===== src/rtl/pa_rst_seq.sv =====
// Reset-release sequencer: staggers BIU, core and peripheral reset release after cpurst_b,
// and replays the release after a software-requested hold, keeping a sticky software-cause flag.
module pa_rst_seq #(
    parameter int unsigned GAP_CYC   = 8,
    parameter int unsigned SWRST_CYC = 16,
    parameter int unsigned CNT_W     = 5
) (
    input  logic forever_cpuclk,
    input  logic cpurst_b,
    input  logic pad_yy_scan_mode,
    input  logic pad_yy_scan_rst_b,
    input  logic sw_rst_req,
    input  logic rst_cause_clr,
    output logic rst_biu_rst_b,
    output logic rst_core_rst_b,
    output logic rst_peri_rst_b,
    output logic rst_seq_done,
    output logic rst_sw_ack,
    output logic rst_sw_cause
);

    typedef enum logic [2:0] {
        HOLD,
        REL_BIU,
        REL_CORE,
        RUN,
        SW_HOLD
    } state_e;

    localparam logic [CNT_W-1:0] GAP_LAST = CNT_W'(GAP_CYC - 1);
    localparam logic [CNT_W-1:0] SW_LAST  = CNT_W'(SWRST_CYC - 1);
    localparam logic [CNT_W-1:0] CNT_ONE  = CNT_W'(1);

    state_e           state_q;
    logic [CNT_W-1:0] cnt_q;
    logic             biu_q;
    logic             core_q;
    logic             peri_q;
    logic             done_q;
    logic             ack_q;
    logic             cause_q;

    always_ff @(posedge forever_cpuclk or negedge cpurst_b) begin
        if (!cpurst_b) begin
            state_q <= HOLD;
            cnt_q   <= '0;
            biu_q   <= 1'b0;
            core_q  <= 1'b0;
            peri_q  <= 1'b0;
            done_q  <= 1'b0;
            ack_q   <= 1'b0;
            cause_q <= 1'b0;
        end else begin
            ack_q <= 1'b0;
            // A clear is overridden below when a software reset starts in the same cycle.
            if (rst_cause_clr) begin
                cause_q <= 1'b0;
            end
            case (state_q)
                HOLD: begin
                    if (cnt_q == GAP_LAST) begin
                        biu_q   <= 1'b1;
                        state_q <= REL_BIU;
                        cnt_q   <= '0;
                    end else begin
                        cnt_q <= cnt_q + CNT_ONE;
                    end
                end
                REL_BIU: begin
                    if (cnt_q == GAP_LAST) begin
                        core_q  <= 1'b1;
                        state_q <= REL_CORE;
                        cnt_q   <= '0;
                    end else begin
                        cnt_q <= cnt_q + CNT_ONE;
                    end
                end
                REL_CORE: begin
                    if (cnt_q == GAP_LAST) begin
                        peri_q  <= 1'b1;
                        done_q  <= 1'b1;
                        state_q <= RUN;
                        cnt_q   <= '0;
                    end else begin
                        cnt_q <= cnt_q + CNT_ONE;
                    end
                end
                RUN: begin
                    if (sw_rst_req) begin
                        biu_q   <= 1'b0;
                        core_q  <= 1'b0;
                        peri_q  <= 1'b0;
                        done_q  <= 1'b0;
                        cause_q <= 1'b1;
                        state_q <= SW_HOLD;
                        cnt_q   <= '0;
                    end
                end
                SW_HOLD: begin
                    if (cnt_q == SW_LAST) begin
                        ack_q   <= 1'b1;
                        state_q <= HOLD;
                        cnt_q   <= '0;
                    end else begin
                        cnt_q <= cnt_q + CNT_ONE;
                    end
                end
                default: begin
                    state_q <= HOLD;
                    cnt_q   <= '0;
                end
            endcase
        end
    end

    // Scan mode hands the domain resets straight to the tester; status outputs stay registered.
    assign rst_biu_rst_b  = pad_yy_scan_mode ? pad_yy_scan_rst_b : biu_q;
    assign rst_core_rst_b = pad_yy_scan_mode ? pad_yy_scan_rst_b : core_q;
    assign rst_peri_rst_b = pad_yy_scan_mode ? pad_yy_scan_rst_b : peri_q;
    assign rst_seq_done   = done_q;
    assign rst_sw_ack     = ack_q;
    assign rst_sw_cause   = cause_q;

endmodule


===== config.mk =====
export PLATFORM = asap7
export DESIGN_NAME = pa_rst_seq
export DESIGN_NICKNAME = d
export VERILOG_FILES = /design/src/rtl/pa_rst_seq.sv
export SDC_FILE = /design/constraint.sdc
export NUM_CORES = 1
export LEC_CHECK = 0
export BUFFER_PORTS_ARGS = -buffer_cell BUFx2_ASAP7_75t_R
export CAP_MARGIN = 10
export CORE_UTILIZATION = 55
export CORNER = BC
export DETAILED_ROUTE_END_ITERATION = 8
export GPL_TIMING_DRIVEN = 0
export PLACE_DENSITY_LB_ADDON = 0.25
export SKIP_CTS_REPAIR_TIMING = 1
export SYNTH_ARGS = -nofsm -noshare
export SYNTH_HDL_FRONTEND = slang
export SYNTH_SLANG_ARGS = --single-unit

===== constraint.sdc =====
# times in ps, capacitances in fF
create_clock -name forever_cpuclk -period 310 [get_ports forever_cpuclk]
set_clock_uncertainty 10 [all_clocks]
set_input_delay 15.5 -clock forever_cpuclk [delete_from_list [all_inputs] [get_ports forever_cpuclk]]
set_output_delay 15.5 -clock forever_cpuclk [all_outputs]
set_load 2 [all_outputs]

Word level (Yosys, flattened, before mapping)
Index checks and enable logic that the tools add are counted.
{"block": "word_totals", "ff_bits": 13, "inputBits": 6, "out_inout_bits": 6}
{"block": "op_classes", "addsub": 1, "eq_ne": 11, "n_mux": 23, "reduce_logical": 9}
{"cell": "two-way mux 3 bit", "n": 5}
{"cell": "two-way mux 5 bit", "n": 3}
{"cell": "one-hot mux 3 bit (5 select lines)", "n": 1}
{"cell": "one-hot mux 5 bit (3 select lines)", "n": 1}
{"cell": "two-way mux 1 bit", "n": 10}
{"cell": "!= test 2 bit, second input constant", "n": 5}
{"cell": "AND reduction 3 bit", "n": 3}
{"cell": "equality test 3 x 2 -> 1 bit, second input constant", "n": 2}
{"cell": "one-hot mux 1 bit (2 select lines)", "n": 3}
{"cell": "nonzero test 2 bit", "n": 3}
{"cell": "adder 5 x 1 -> 5 bit, second input constant", "n": 1}
{"cell": "equality test 5 x 3 -> 1 bit, second input constant", "n": 1}
{"cell": "equality test 5 x 4 -> 1 bit, second input constant", "n": 1}
{"cell": "AND reduction 5 bit", "n": 1}
{"cell": "equality test 3 x 1 -> 1 bit, second input constant", "n": 1}
{"cell": "equality test 3 bit, second input constant", "n": 1}
{"cell": "logical NOT 3 bit", "n": 1}
{"cell": "OR reduction 3 bit", "n": 1}

Depth between registers and ports, before layout
Gate-level depths: netlist of run 1.
{"block": "depth", "depth_word": 3, "depth_mapped": 6, "mapped_depth_nobuf": 4}

Worst setup path before layout of run 1
Ideal clock, no wire load.
{"block": "synth_timing", "kind": "register to register", "from": "reg cnt_q[0]", "to": "reg cnt_q[1]", "setup_ps": 5.7, "arrival_ps": 162.4, "required_ps": 294.3, "setup_slack_ps": 131.9, "path_stages_with_launch": 5, "path_buffers": 0, "path_cell_list": "DFFASRHQNx1 OR2x2 OR5x1 AND5x1 AO221x2"}
{"block": "synth_via", "elab_chain_cells": 3}
{"item": "start: declaration", "line": "35", "text": "logic [CNT_W-1:0] cnt_q;"}
{"item": "start signal: assignment", "line": "66", "text": "cnt_q <= cnt_q + CNT_ONE;"}
{"item": "start signal: assignment", "line": "75", "text": "cnt_q <= cnt_q + CNT_ONE;"}
{"item": "start signal: assignment", "line": "85", "text": "cnt_q <= cnt_q + CNT_ONE;"}
{"item": "adder 5 x 1 -> 5 bit (tied with other cells)"}
{"item": "two-way mux 5 bit, on equally long branches"}
{"item": "one-hot mux 5 bit (3 select lines) (*)", "line": "59", "text": "case (state_q)"}
Every way passes the cells marked *; elsewhere a longest branch is shown, timed or not.
A chain may end at the register's enable or synchronous reset.

Worst setup path after layout of run 1
Ends and elaborated chain as after synthesis.

==> results of run 1 <==
-- metrics by stage --
step	setup WS (ps)	utilization, %
floorplan	132	-
global placement	125	69.8
detailed placement	124	69.8
CTS	123	71.3
global route	120	73.6
finish	122	73.6
-- flip-flops by register name, summed over array words and instances, names as in the netlist --
name          cells
biu_q             1
rst_sw_cause      1
core_q            1
state_q           3
cnt_q             5
rst_seq_done      1
rst_sw_ack        1
-- cell families (layout without fill, tap and decap cells) --
logic type               count (synthesis)  after routing  share of synthesized area [%]
AND/OR/NAND/NOR                         27             27                           23.1
adder cells (fa/ha/maj)                  1              1                           1.17
AO/OA/AOI/OAI                           25             25                           24.2
flip-flops                              13             13                           43.8
other                                    1             13                          0.389
buffers and inverters                   16             37                           7.38
-- worst max-delay path by stage --
| stage | depth (start not counted) | end | from | slack, ps |
|---|---|---|---|---|
| finish | 4 | cnt_q[1]$_DFFE_PN0P_ | cnt_q[0]$_DFFE_PN0P_ | 122 |
| global route | 4 | cnt_q[1]$_DFFE_PN0P_ | cnt_q[0]$_DFFE_PN0P_ | 120 |
| detailed placement | 4 | cnt_q[1]$_DFFE_PN0P_ | cnt_q[0]$_DFFE_PN0P_ | 124 |
| global placement | 4 | cnt_q[1]$_DFFE_PN0P_ | cnt_q[0]$_DFFE_PN0P_ | 125 |
| CTS | 4 | cnt_q[1]$_DFFE_PN0P_ | cnt_q[0]$_DFFE_PN0P_ | 123 |
| floorplan | 4 | cnt_q[1]$_DFFE_PN0P_ | cnt_q[0]$_DFFE_PN0P_ | 132 |
-- layout by cell type, fill, tap and decap left out --
cell type and instances:
AND2x2 5, AND3x1 5, AND4x1 2, AND5x1 2, AO21x1 7, AO221x1 2
AO221x2 1, AO32x1 3, AOI21x1 1, BUFx2 21, BUFx3 3, DFFASRHQNx1 13
INVx1 13, MAJx2 1, NAND2x1 1, NOR2x1 5, OA211x2 1, OA21x2 6
OAI21x1 4, OR2x2 1, OR3x1 1, OR3x4 1, OR4x1 1, OR4x2 2
OR5x1 1, TIEHIx1 13
-- cells in the mapped netlist --
master	number	area, µm²
AND2x2	5	0.437
AND3x1	5	0.437
AND4x1	2	0.204
AND5x1	2	0.233
AO21x1	7	0.612
AO221x1	2	0.292
AO221x2	1	0.160
AO32x1	3	0.350
AOI21x1	1	0.117
BUFx3	3	0.262
DFFASRHQNx1	13	4.93
INVx1	13	0.569
MAJx2	1	0.131
NAND2x1	1	0.0875
NOR2x1	5	0.437
OA211x2	1	0.117
OA21x2	6	0.612
OAI21x1	4	0.467
OR2x2	1	0.0875
OR3x1	1	0.0875
OR3x4	1	0.131
OR4x1	1	0.102
OR4x2	2	0.233
OR5x1	1	0.117
TIEHIx1	1	0.0437
-- final cells by class --
class | count | area, µm² | area share, %
tie | 13 | 0.569 | 3.99
clock buffer | 4 | 0.292 | 2.05
inverter | 13 | 0.569 | 3.99
buffer | 3 | 0.262 | 1.84
sequential | 13 | 4.93 | 34.6
multi-input combinational | 53 | 5.45 | 38.3
tap | 32 | 0.933 | 6.55
timing repair buffer | 17 | 1.24 | 8.70
-- power by group --
group          switching, W  internal (W)  leakage [nW]
Combinational     0.0000767     0.0000918          5.39
Sequential        0.0000319     0.0000896          1.42
Clock             0.0000203     0.0000172         0.174
Total              0.000129      0.000199          6.98
-- routing by layer --
layer,vias up,GRT usage [%]
M7,-,0
M6,0,0
M5,0,2.05
M4,9,1.70
M3,49,12.8
M2,480,12.1
M1,349,-
-- worst max-delay path, delay by kind of cell (launching register included) --
family | cells | cell delay [ps]
flops | 1 | 56
simple gates | 3 | 94
compound gates | 1 | 24
==> out/summary.txt, run 1 <==
GR Overflow Total - 0
RePlAce Congestion - 0.486
RSZ-0062 raised after global routing - false
Top routing layer used - M5
Reg2reg start - cnt_q[0]$_DFFE_PN0P_
Total die area - 42.5 µm²
Yosys warnings - 1
CP max FO - 6
Gr usage total - 5.91%
Tcrit/Tclk final - 60.6%
1st-iter DRT viols - 15
Setup Viol. Count Final - 0
Rows - 16
Post-Place Cells - 138
Number of global-route vias before repair - 752
Max-cap violations - 0
Crit-path slowest cell - DFFASRHQNx1
Starting Density - 58.1%
Die H - 6.52 µm
Largest net degree at the start of global routing - 14
Synthesized flop and latch total - 13
First-pass GRT wire length - 317 µm
Nets@finish - 123
TritonCTS clock tree - done
Worst-margin pin slew - 43.9 ps
Core Region - 19.4 µm²
Static leakage - 6.98 nW
Crit path launch type - flop
Wire per inst - 1.37 µm
Post-DRT Antenna Nets - 0
Cell Area, Placed - 13.5 µm²
IO Pins - 12
Maximum clock path buffer count - 2
Area grow syn2layout - 26.6%
Hold Path Class - input port to async pin
Worst R2R Setup Slack - 122 ps
Hold Slack - -0.178 ps
IO Port Bufs - 11
CP arrival - 206 ps
Worst skew pair latency - 30 ps
Mapped Avg Cell Area - 0.136 µm²
R2r worst-path depth - 4
Wl on M2 - 68 µm
R2R Path End - cnt_q[1]$_DFFE_PN0P_
CP endpoint kind - flop
Slowest stage delay, CP - 56 ps
H-tree levels - 1
M3 routed WL - 111 µm
Sink Count - 13
Via density per instance - 5.99
WL final - 203 µm
Num CTS Buffers - 3
Max Freq - 5320 MHz
Pwr per Cell Area - 23000 nW/µm²
Share of layout cells above drive strength 1 - 36.2%
Final Instance Count excl. Fillers - 148
Relative slew slack - 86.3%
Root Buffer - BUFx2
Fin. Hold Viols - 2
Netlist cell types - 25
Max IR drop VDD - 0.00816 V
Final HPWL DP - 148 µm
Failing checks - negative hold slack
Fillers - 108
Minimum clock period - 188 ps
Setup TNS - 0 ps
Sequential fraction of the synthesis area - 43.8%
Reg clk slew, reported paths - 17 ps
Cell Area, Synth - 11.3 µm²
Vias - 887
Cells after Synth - 83
Worst EP required - 328 ps
Final Max Slew Viols - 0
Critical path, cell by cell - OR2x2 -> OR5x1 -> AND5x1 -> AO221x2
Final cell area excluding filler cells - 14.2 µm²
DR DRC count - 0
Initial DRT Pass Iterations - 3
M4 routed WL - 18 µm
N_diodes - 0
Crit path kind - flop to flop
Tot Pwr - 0.000328 W
Status - complete, but fails checks
Die width - 6.52 µm
(Power assumes the default switching activity.)
==> run 2, diff against run 1 <==
CORE_UTILIZATION = 50   (was 55)
clock period = 170 ps   (was 310 ps; I/O delays follow)
==> run 2 against run 1 <==
  * The flow finishes with violations (negative hold slack, negative setup slack)
  * Critical path depth unchanged
  * Flip-flop and latch count unchanged
  * Clock power rose to 2.8 times the previous value
  * Worst setup slack worse by 130 ps
  * Wire length up 7.9%
  * Final area up 7.3%
  * Combinational power up 120%
  * Largest power group unchanged
  * Cell count up 6.8%
  * Die area up 6.9%
  * Register-to-register slack worse by 130 ps
==> out/summary.txt, run 2 (synthesized netlist as in run 1, its figures left out) <==
N_diodes - 0 (unchanged)
Root Buffer - BUFx2
Fillers - 116 (+7.4%)
Crit path launch type - flop
Largest reg by FF count - cnt_q
Initial DRT Pass Iterations - 2 (-1)
Seq pwr share - 30.2% (-6.9 points)
Static leakage - 7.89 nW (+13%)
Setup Viol. Count Final - 3 (+3)
Die width - 6.74 µm (+3.4%)
Crit path kind - flop to flop
Vias - 944 (+6.4%)
GR Overflow Total - 0 (unchanged)
M4 routed WL - 22 µm (+22%)
Final HPWL DP - 156 µm (+5.8%)
Maximum clock path buffer count - 2 (unchanged)
PnR worst setup slack - -7.17 ps (-129 ps)
Number of global-route vias before repair - 834 (+11%)
Largest net degree at the start of global routing - 14 (unchanged)
Final Instance Count excl. Fillers - 158 (+6.8%)
Slowest stage delay, CP - 52 ps (-4 ps)
Final Max Slew Viols - 0 (unchanged)
Hold Path Class - input port to flop
Total die area - 45.5 µm² (+6.9%)
Share of layout cells above drive strength 1 - 41.9% (+5.7 points)
Rows - 17 (+1)
CP endpoint kind - flop
Max IR drop VDD - 0.0148 V (+81%)
Worst R2R Setup Slack - -7 ps (-129 ps)
Wire per inst - 1.39 µm (+1.1%)
P_sw - 0.000255 W (+97%)
Switch share - 36.9% (-2.4 points)
Num CTS Buffers - 3 (unchanged)
Failing checks - negative hold slack, negative setup slack
CP delay by family, top - simple AND/OR/NAND/NOR gates
Hold Slack - -0.312 ps (-0.134 ps)
Max Freq - 5640 MHz (+6.0%)
IO Port Bufs - 11 (unchanged)
RePlAce Congestion - 0.489 (+0.62%)
Pwr per Cell Area - 45100 nW/µm² (+96%)
Worst-margin pin slew - 41.2 ps (-2.64 ps)
Setup TNS - -14.6 ps (-14.6 ps)
H-tree levels - 1 (unchanged)
Logic pwr share - 54.7% (+3.2 points)
CP arrival - 195 ps (-11 ps)
Internal Pwr Total - 0.000435 W (+120%)
M3 routed WL - 107 µm (-3.6%)
Die H - 6.74 µm (+3.4%)
R2R Path End - cnt_q[1]$_DFFE_PN0P_
CP max FO - 5 (-1)
Wl on M2 - 76 µm (+12%)
Gr usage total - 6.26% (+0.35 points)
Status - complete, but fails checks
Most frequent cells in the layout - BUFx2 (21), DFFASRHQNx1 (13), TIEHIx1 (13), INVx1 (12), BUFx3 (9)
Sink Count - 13 (unchanged)
Clock Power Share - 15.1% (+3.7 points)
Starting Density - 52.2% (-5.9 points)
DR DRC count - 0 (unchanged)
Worst skew pair latency - 31 ps (about the same)
First-pass GRT wire length - 347 µm (+9.5%)
Worst Hold End - state_q[2]$_DFFE_PN0P_
Biggest regs - cnt_q: 5 flops, state_q: 3 flops
Top routing layer used - M5
R2r worst-path depth - 4 (unchanged)
Core Region - 21.6 µm² (+11%)
Area grow syn2layout - 35.7%
Buf+Inv Stages, Crit Path - 0 (unchanged)
Fin. Hold Viols - 1 (-1)
Worst Hold Path Cells - 3
Worst Min Path Start - sw_rst_req
RSZ-0062 raised after global routing - true
Tot Pwr - 0.000690 W (+110%)
Number of flip-flops in the largest register - 5 (unchanged)
Nets@finish - 131 (+6.5%)
IO Pins - 12 (unchanged)
WL final - 219 µm (+7.9%)
Post-DRT Antenna Nets - 0 (unchanged)
Relative slew slack - 87.1% (+0.82 points)
Via density per instance - 5.97 (-0.31%)
Tcrit/Tclk final - 104% (+44 points)
Reg2reg start - cnt_q[0]$_DFFE_PN0P_
Pre-CTS setup slack - -8.62 ps (-133 ps)
Reg clk slew, reported paths - 19 ps (+2 ps)
Worst EP required - 188 ps (-141 ps)
Minimum clock period - 177 ps (-10.7 ps)
Most common cell after layout, fill and taps aside - BUFx2
Crit-path slowest cell - DFFASRHQNx1
Max-cap violations - 0 (unchanged)
1st-iter DRT viols - 17 (+2)
TritonCTS clock tree - done
Critical path, cell by cell - OR2x2 -> OR5x1 -> AND5x1 -> AO221x2
Post-Place Cells - 140 (+1.4%)
## run 2: area by class of cell
type                            instances  area [µm²]  area share [%]
Multi-Input combinational cell         53        5.51            36.1
Sequential cell                        13        4.93            32.3
Timing Repair Buffer                   25        1.92            12.6
Tap cell                               34       0.991            6.49
Inverter                               13       0.583            3.82
Tie cell                               13       0.569            3.72
Clock buffer                            4       0.452            2.96
Buffer                                  3       0.321            2.10
## run 2: per-stage QoR
| step | area (µm²) | utilization (%) |
|---|---|---|
| after CTS | 14.0 | 65.0 |
| final | 15.3 | 70.9 |
| after detailed placement | 13.6 | 62.9 |
| after global placement | 13.6 | 62.9 |
| after global routing | 15.3 | 70.9 |
| after floorplan | 11.8 | - |
## run 2: worst reg2reg max path: stages, from the launching register on
cell,delay (ps)
DFFASRHQNx1,52
OR2x2,23
OR5x1,43
AND5x1,21
AO221x2,25
## run 2: power groups by stage
stage / sequential, W / combinational (W) / clock, W
2_1_floorplan: 0.000217 / 0.000268 / 0
5_1_grt: 0.000211 / 0.000392 / 0.000107
3_3_place_gp: 0.000223 / 0.000298 / 0
3_5_place_dp: 0.000225 / 0.000301 / 0
6_report: 0.000208 / 0.000377 / 0.000104
4_1_cts: 0.000222 / 0.000303 / 0.000105
## run 2: worst max path at each step
stage / from / end / slack, ps / cells past startpoint
4_1_cts: cnt_q[0]$_DFFE_PN0P_ / cnt_q[1]$_DFFE_PN0P_ / -11 / 4
5_1_grt: cnt_q[0]$_DFFE_PN0P_ / cnt_q[1]$_DFFE_PN0P_ / -11 / 4
3_5_place_dp: cnt_q[0]$_DFFE_PN0P_ / cnt_q[1]$_DFFE_PN0P_ / -9 / 4
2_1_floorplan: cnt_q[0]$_DFFE_PN0P_ / cnt_q[1]$_DFFE_PN0P_ / 0.3 / 4
3_3_place_gp: cnt_q[0]$_DFFE_PN0P_ / cnt_q[1]$_DFFE_PN0P_ / -6 / 4
6_report: cnt_q[0]$_DFFE_PN0P_ / cnt_q[1]$_DFFE_PN0P_ / -7 / 4
## run 2: per-layer routing
metal,global-route usage (%),vias up
M7,0,-
M5,4.14,0
M2,13.5,497
M4,1.44,16
M6,0,0
M1,-,365
M3,11.9,66
==> run 3, diff against run 2 <==
==> constraint.sdc (replaced) <==
# times in ps, capacitances in fF
create_clock -name forever_cpuclk -period 170 [get_ports forever_cpuclk]
set_clock_uncertainty 10 [all_clocks]
set_input_delay 25.5 -clock forever_cpuclk [delete_from_list [all_inputs] [get_ports forever_cpuclk]]
set_output_delay 25.5 -clock forever_cpuclk [all_outputs]
set_load 2 [all_outputs]
==> run 3 against run 2 <==
  * The flow finishes with violations (negative setup slack)
  * Critical path depth unchanged
  * Final area fell by 1.9%
  * Fmax about the same
  * Clock power about the same
  * Hold slack gained 5.3 ps
  * Cell count decreased by 2.5%
  * Largest power group unchanged
==> out/summary.txt, run 3 (synthesized netlist as in run 1, its figures left out) <==
PnR worst setup slack - -7.11 ps (+0.0532 ps)
Share of layout cells above drive strength 1 - 40.0% (-1.9 points)
Setup TNS - -14.2 ps (+0.321 ps)
Max Freq - 5650 MHz (about the same)
DR DRC count - 0 (unchanged)
Wire per inst - 1.40 µm (+1.2%)
RSZ-0062 raised after global routing - true
Switch share - 37.0% (+0.042 points)
Area grow syn2layout - 33.2%
Reg clk slew, reported paths - 19 ps (about the same)
Final HPWL DP - 156 µm (unchanged)
Most common cell after layout, fill and taps aside - BUFx2
Logic pwr share - 54.5% (-0.2 points)
Initial DRT Pass Iterations - 2 (unchanged)
N_diodes - 0 (unchanged)
IO Port Bufs - 11 (unchanged)
Slowest stage delay, CP - 52 ps (about the same)
Gr usage total - 6.26% (unchanged)
CP arrival - 195 ps (about the same)
WL final - 216 µm (-1.4%)
Number of flip-flops in the largest register - 5 (unchanged)
Failing checks - negative setup slack
Critical path, cell by cell - OR2x2 -> OR5x1 -> AND5x1 -> AO221x2
Via density per instance - 5.95 (-0.45%)
Die H - 6.74 µm (unchanged)
Worst-margin pin slew - 41.2 ps (-0.0106 ps)
Relative slew slack - 87.1% (about the same)
M3 routed WL - 105 µm (-1.9%)
Crit-path slowest cell - DFFASRHQNx1
H-tree levels - 1 (unchanged)
Maximum clock path buffer count - 2 (unchanged)
Biggest regs - cnt_q: 5 flops, state_q: 3 flops
Rows - 17 (unchanged)
GR Overflow Total - 0 (unchanged)
Post-DRT Antenna Nets - 0 (unchanged)
Minimum clock period - 177 ps (-0.0533 ps)
Hold Path Class - input port to flop
Max IR drop VDD - 0.0147 V (about the same)
Status - complete, but fails checks
Crit path kind - flop to flop
Root Buffer - BUFx2
IO Pins - 12 (unchanged)
Num CTS Buffers - 3 (unchanged)
CP endpoint kind - flop
Clock Power Share - 15.2% (about the same)
Core Region - 21.6 µm² (unchanged)
Worst skew pair latency - 31 ps (about the same)
Die width - 6.74 µm (unchanged)
Max-cap violations - 0 (unchanged)
Wl on M2 - 77 µm (+1.3%)
Tcrit/Tclk final - 104% (about the same)
Final Max Slew Viols - 0 (unchanged)
Largest reg by FF count - cnt_q
Pwr per Cell Area - 45800 nW/µm² (+1.5%)
Total die area - 45.5 µm² (unchanged)
Seq pwr share - 30.3% (about the same)
Fin. Hold Viols - 0 (-1)
Most frequent cells in the layout - BUFx2 (17), DFFASRHQNx1 (13), TIEHIx1 (13), INVx1 (12), BUFx3 (9)
1st-iter DRT viols - 9 (-8)
Crit path launch type - flop
Final cell area excluding filler cells - 15.0 µm² (-1.9%)
Number of global-route vias before repair - 834 (unchanged)
Vias - 916 (-3.0%)
Nets@finish - 127 (-3.1%)
Worst EP required - 188 ps (about the same)
CP max FO - 5 (unchanged)
Setup Viol. Count Final - 3 (unchanged)
M4 routed WL - 20 µm (-9.1%)
RePlAce Congestion - 0.489 (unchanged)
Starting Density - 52.2% (unchanged)
Sink Count - 13 (unchanged)
Static leakage - 7.69 nW (-2.5%)
TritonCTS clock tree - done
Largest net degree at the start of global routing - 14 (unchanged)
Cell Area, Placed - 13.6 µm² (unchanged)
First-pass GRT wire length - 347 µm (unchanged)
Internal Pwr Total - 0.000433 W (-0.47%)
P_sw - 0.000254 W (-0.29%)
## run 3: final cells by class
type                            instances  area, µm²
Tap cell                               34      0.991
Timing Repair Buffer                   21       1.63
Tie cell                               13      0.569
Clock buffer                            4      0.452
Multi-Input combinational cell         53       5.51
Inverter                               13      0.583
Fill cell                             112       6.58
Sequential cell                        13       4.93
Buffer                                  3      0.321
## run 3: critical path: cells and delay by family (launching register included)
kind            cells  cell delay [ps]
flops               1               52
compound gates      1               25
simple gates        3               86
## run 3: path summary, 6_finish.rpt
| path | depth (start not counted) | startpoint | slack [ps] | to |
|---|---|---|---|---|
| setup / recovery | 4 | cnt_q[0]$_DFFE_PN0P_ | -7 | cnt_q[1]$_DFFE_PN0P_ |
| hold / removal | 2 | sw_rst_req | 5 | state_q[2]$_DFFE_PN0P_ |
| setup reg to reg | 4 | cnt_q[0]$_DFFE_PN0P_ | -7 | cnt_q[1]$_DFFE_PN0P_ |
| hold reg to reg | 2 | rst_sw_cause$_DFF_PN0_ | 38 | rst_sw_cause$_DFF_PN0_ |
| max in group asynchronous | 3 | cpurst_b | 132 | cnt_q[1]$_DFFE_PN0P_ |
| min in group asynchronous | 3 | cpurst_b | 7 | state_q[0]$_DFFE_PN0P_ |
## run 3: power groups by stage
stage               logic, W  clock network (W)  registers (W)
floorplan           0.000268                  0       0.000217
global placement    0.000298                  0       0.000223
detailed placement  0.000301                  0       0.000225
CTS                 0.000303           0.000105       0.000222
global route        0.000390           0.000107       0.000211
finish              0.000374           0.000104       0.000208
## run 3: per-stage QoR
stage               std cells  total power (W)  worst slack, ps  hold WS [ps]  util (%)
floorplan                  95         0.000485            0.347         -1.40         -
global placement          140         0.000521            -6.27          20.2      62.9
detailed placement        140         0.000527            -8.62          20.0      62.9
CTS                       144         0.000630            -11.2         -15.0      65.0
global route              154         0.000708            -10.9          4.99      69.5
finish                    154         0.000687            -7.11          5.02      69.5
## run 3: per-layer routing
layer	global-route usage, %	up-vias	part of all wire (%)
M1	-	357	-
M2	13.5	482	36
M3	11.9	61	49
M4	1.44	16	9.3
M5	4.14	0	6.0
M6	0	0	0
M7	0	-	0
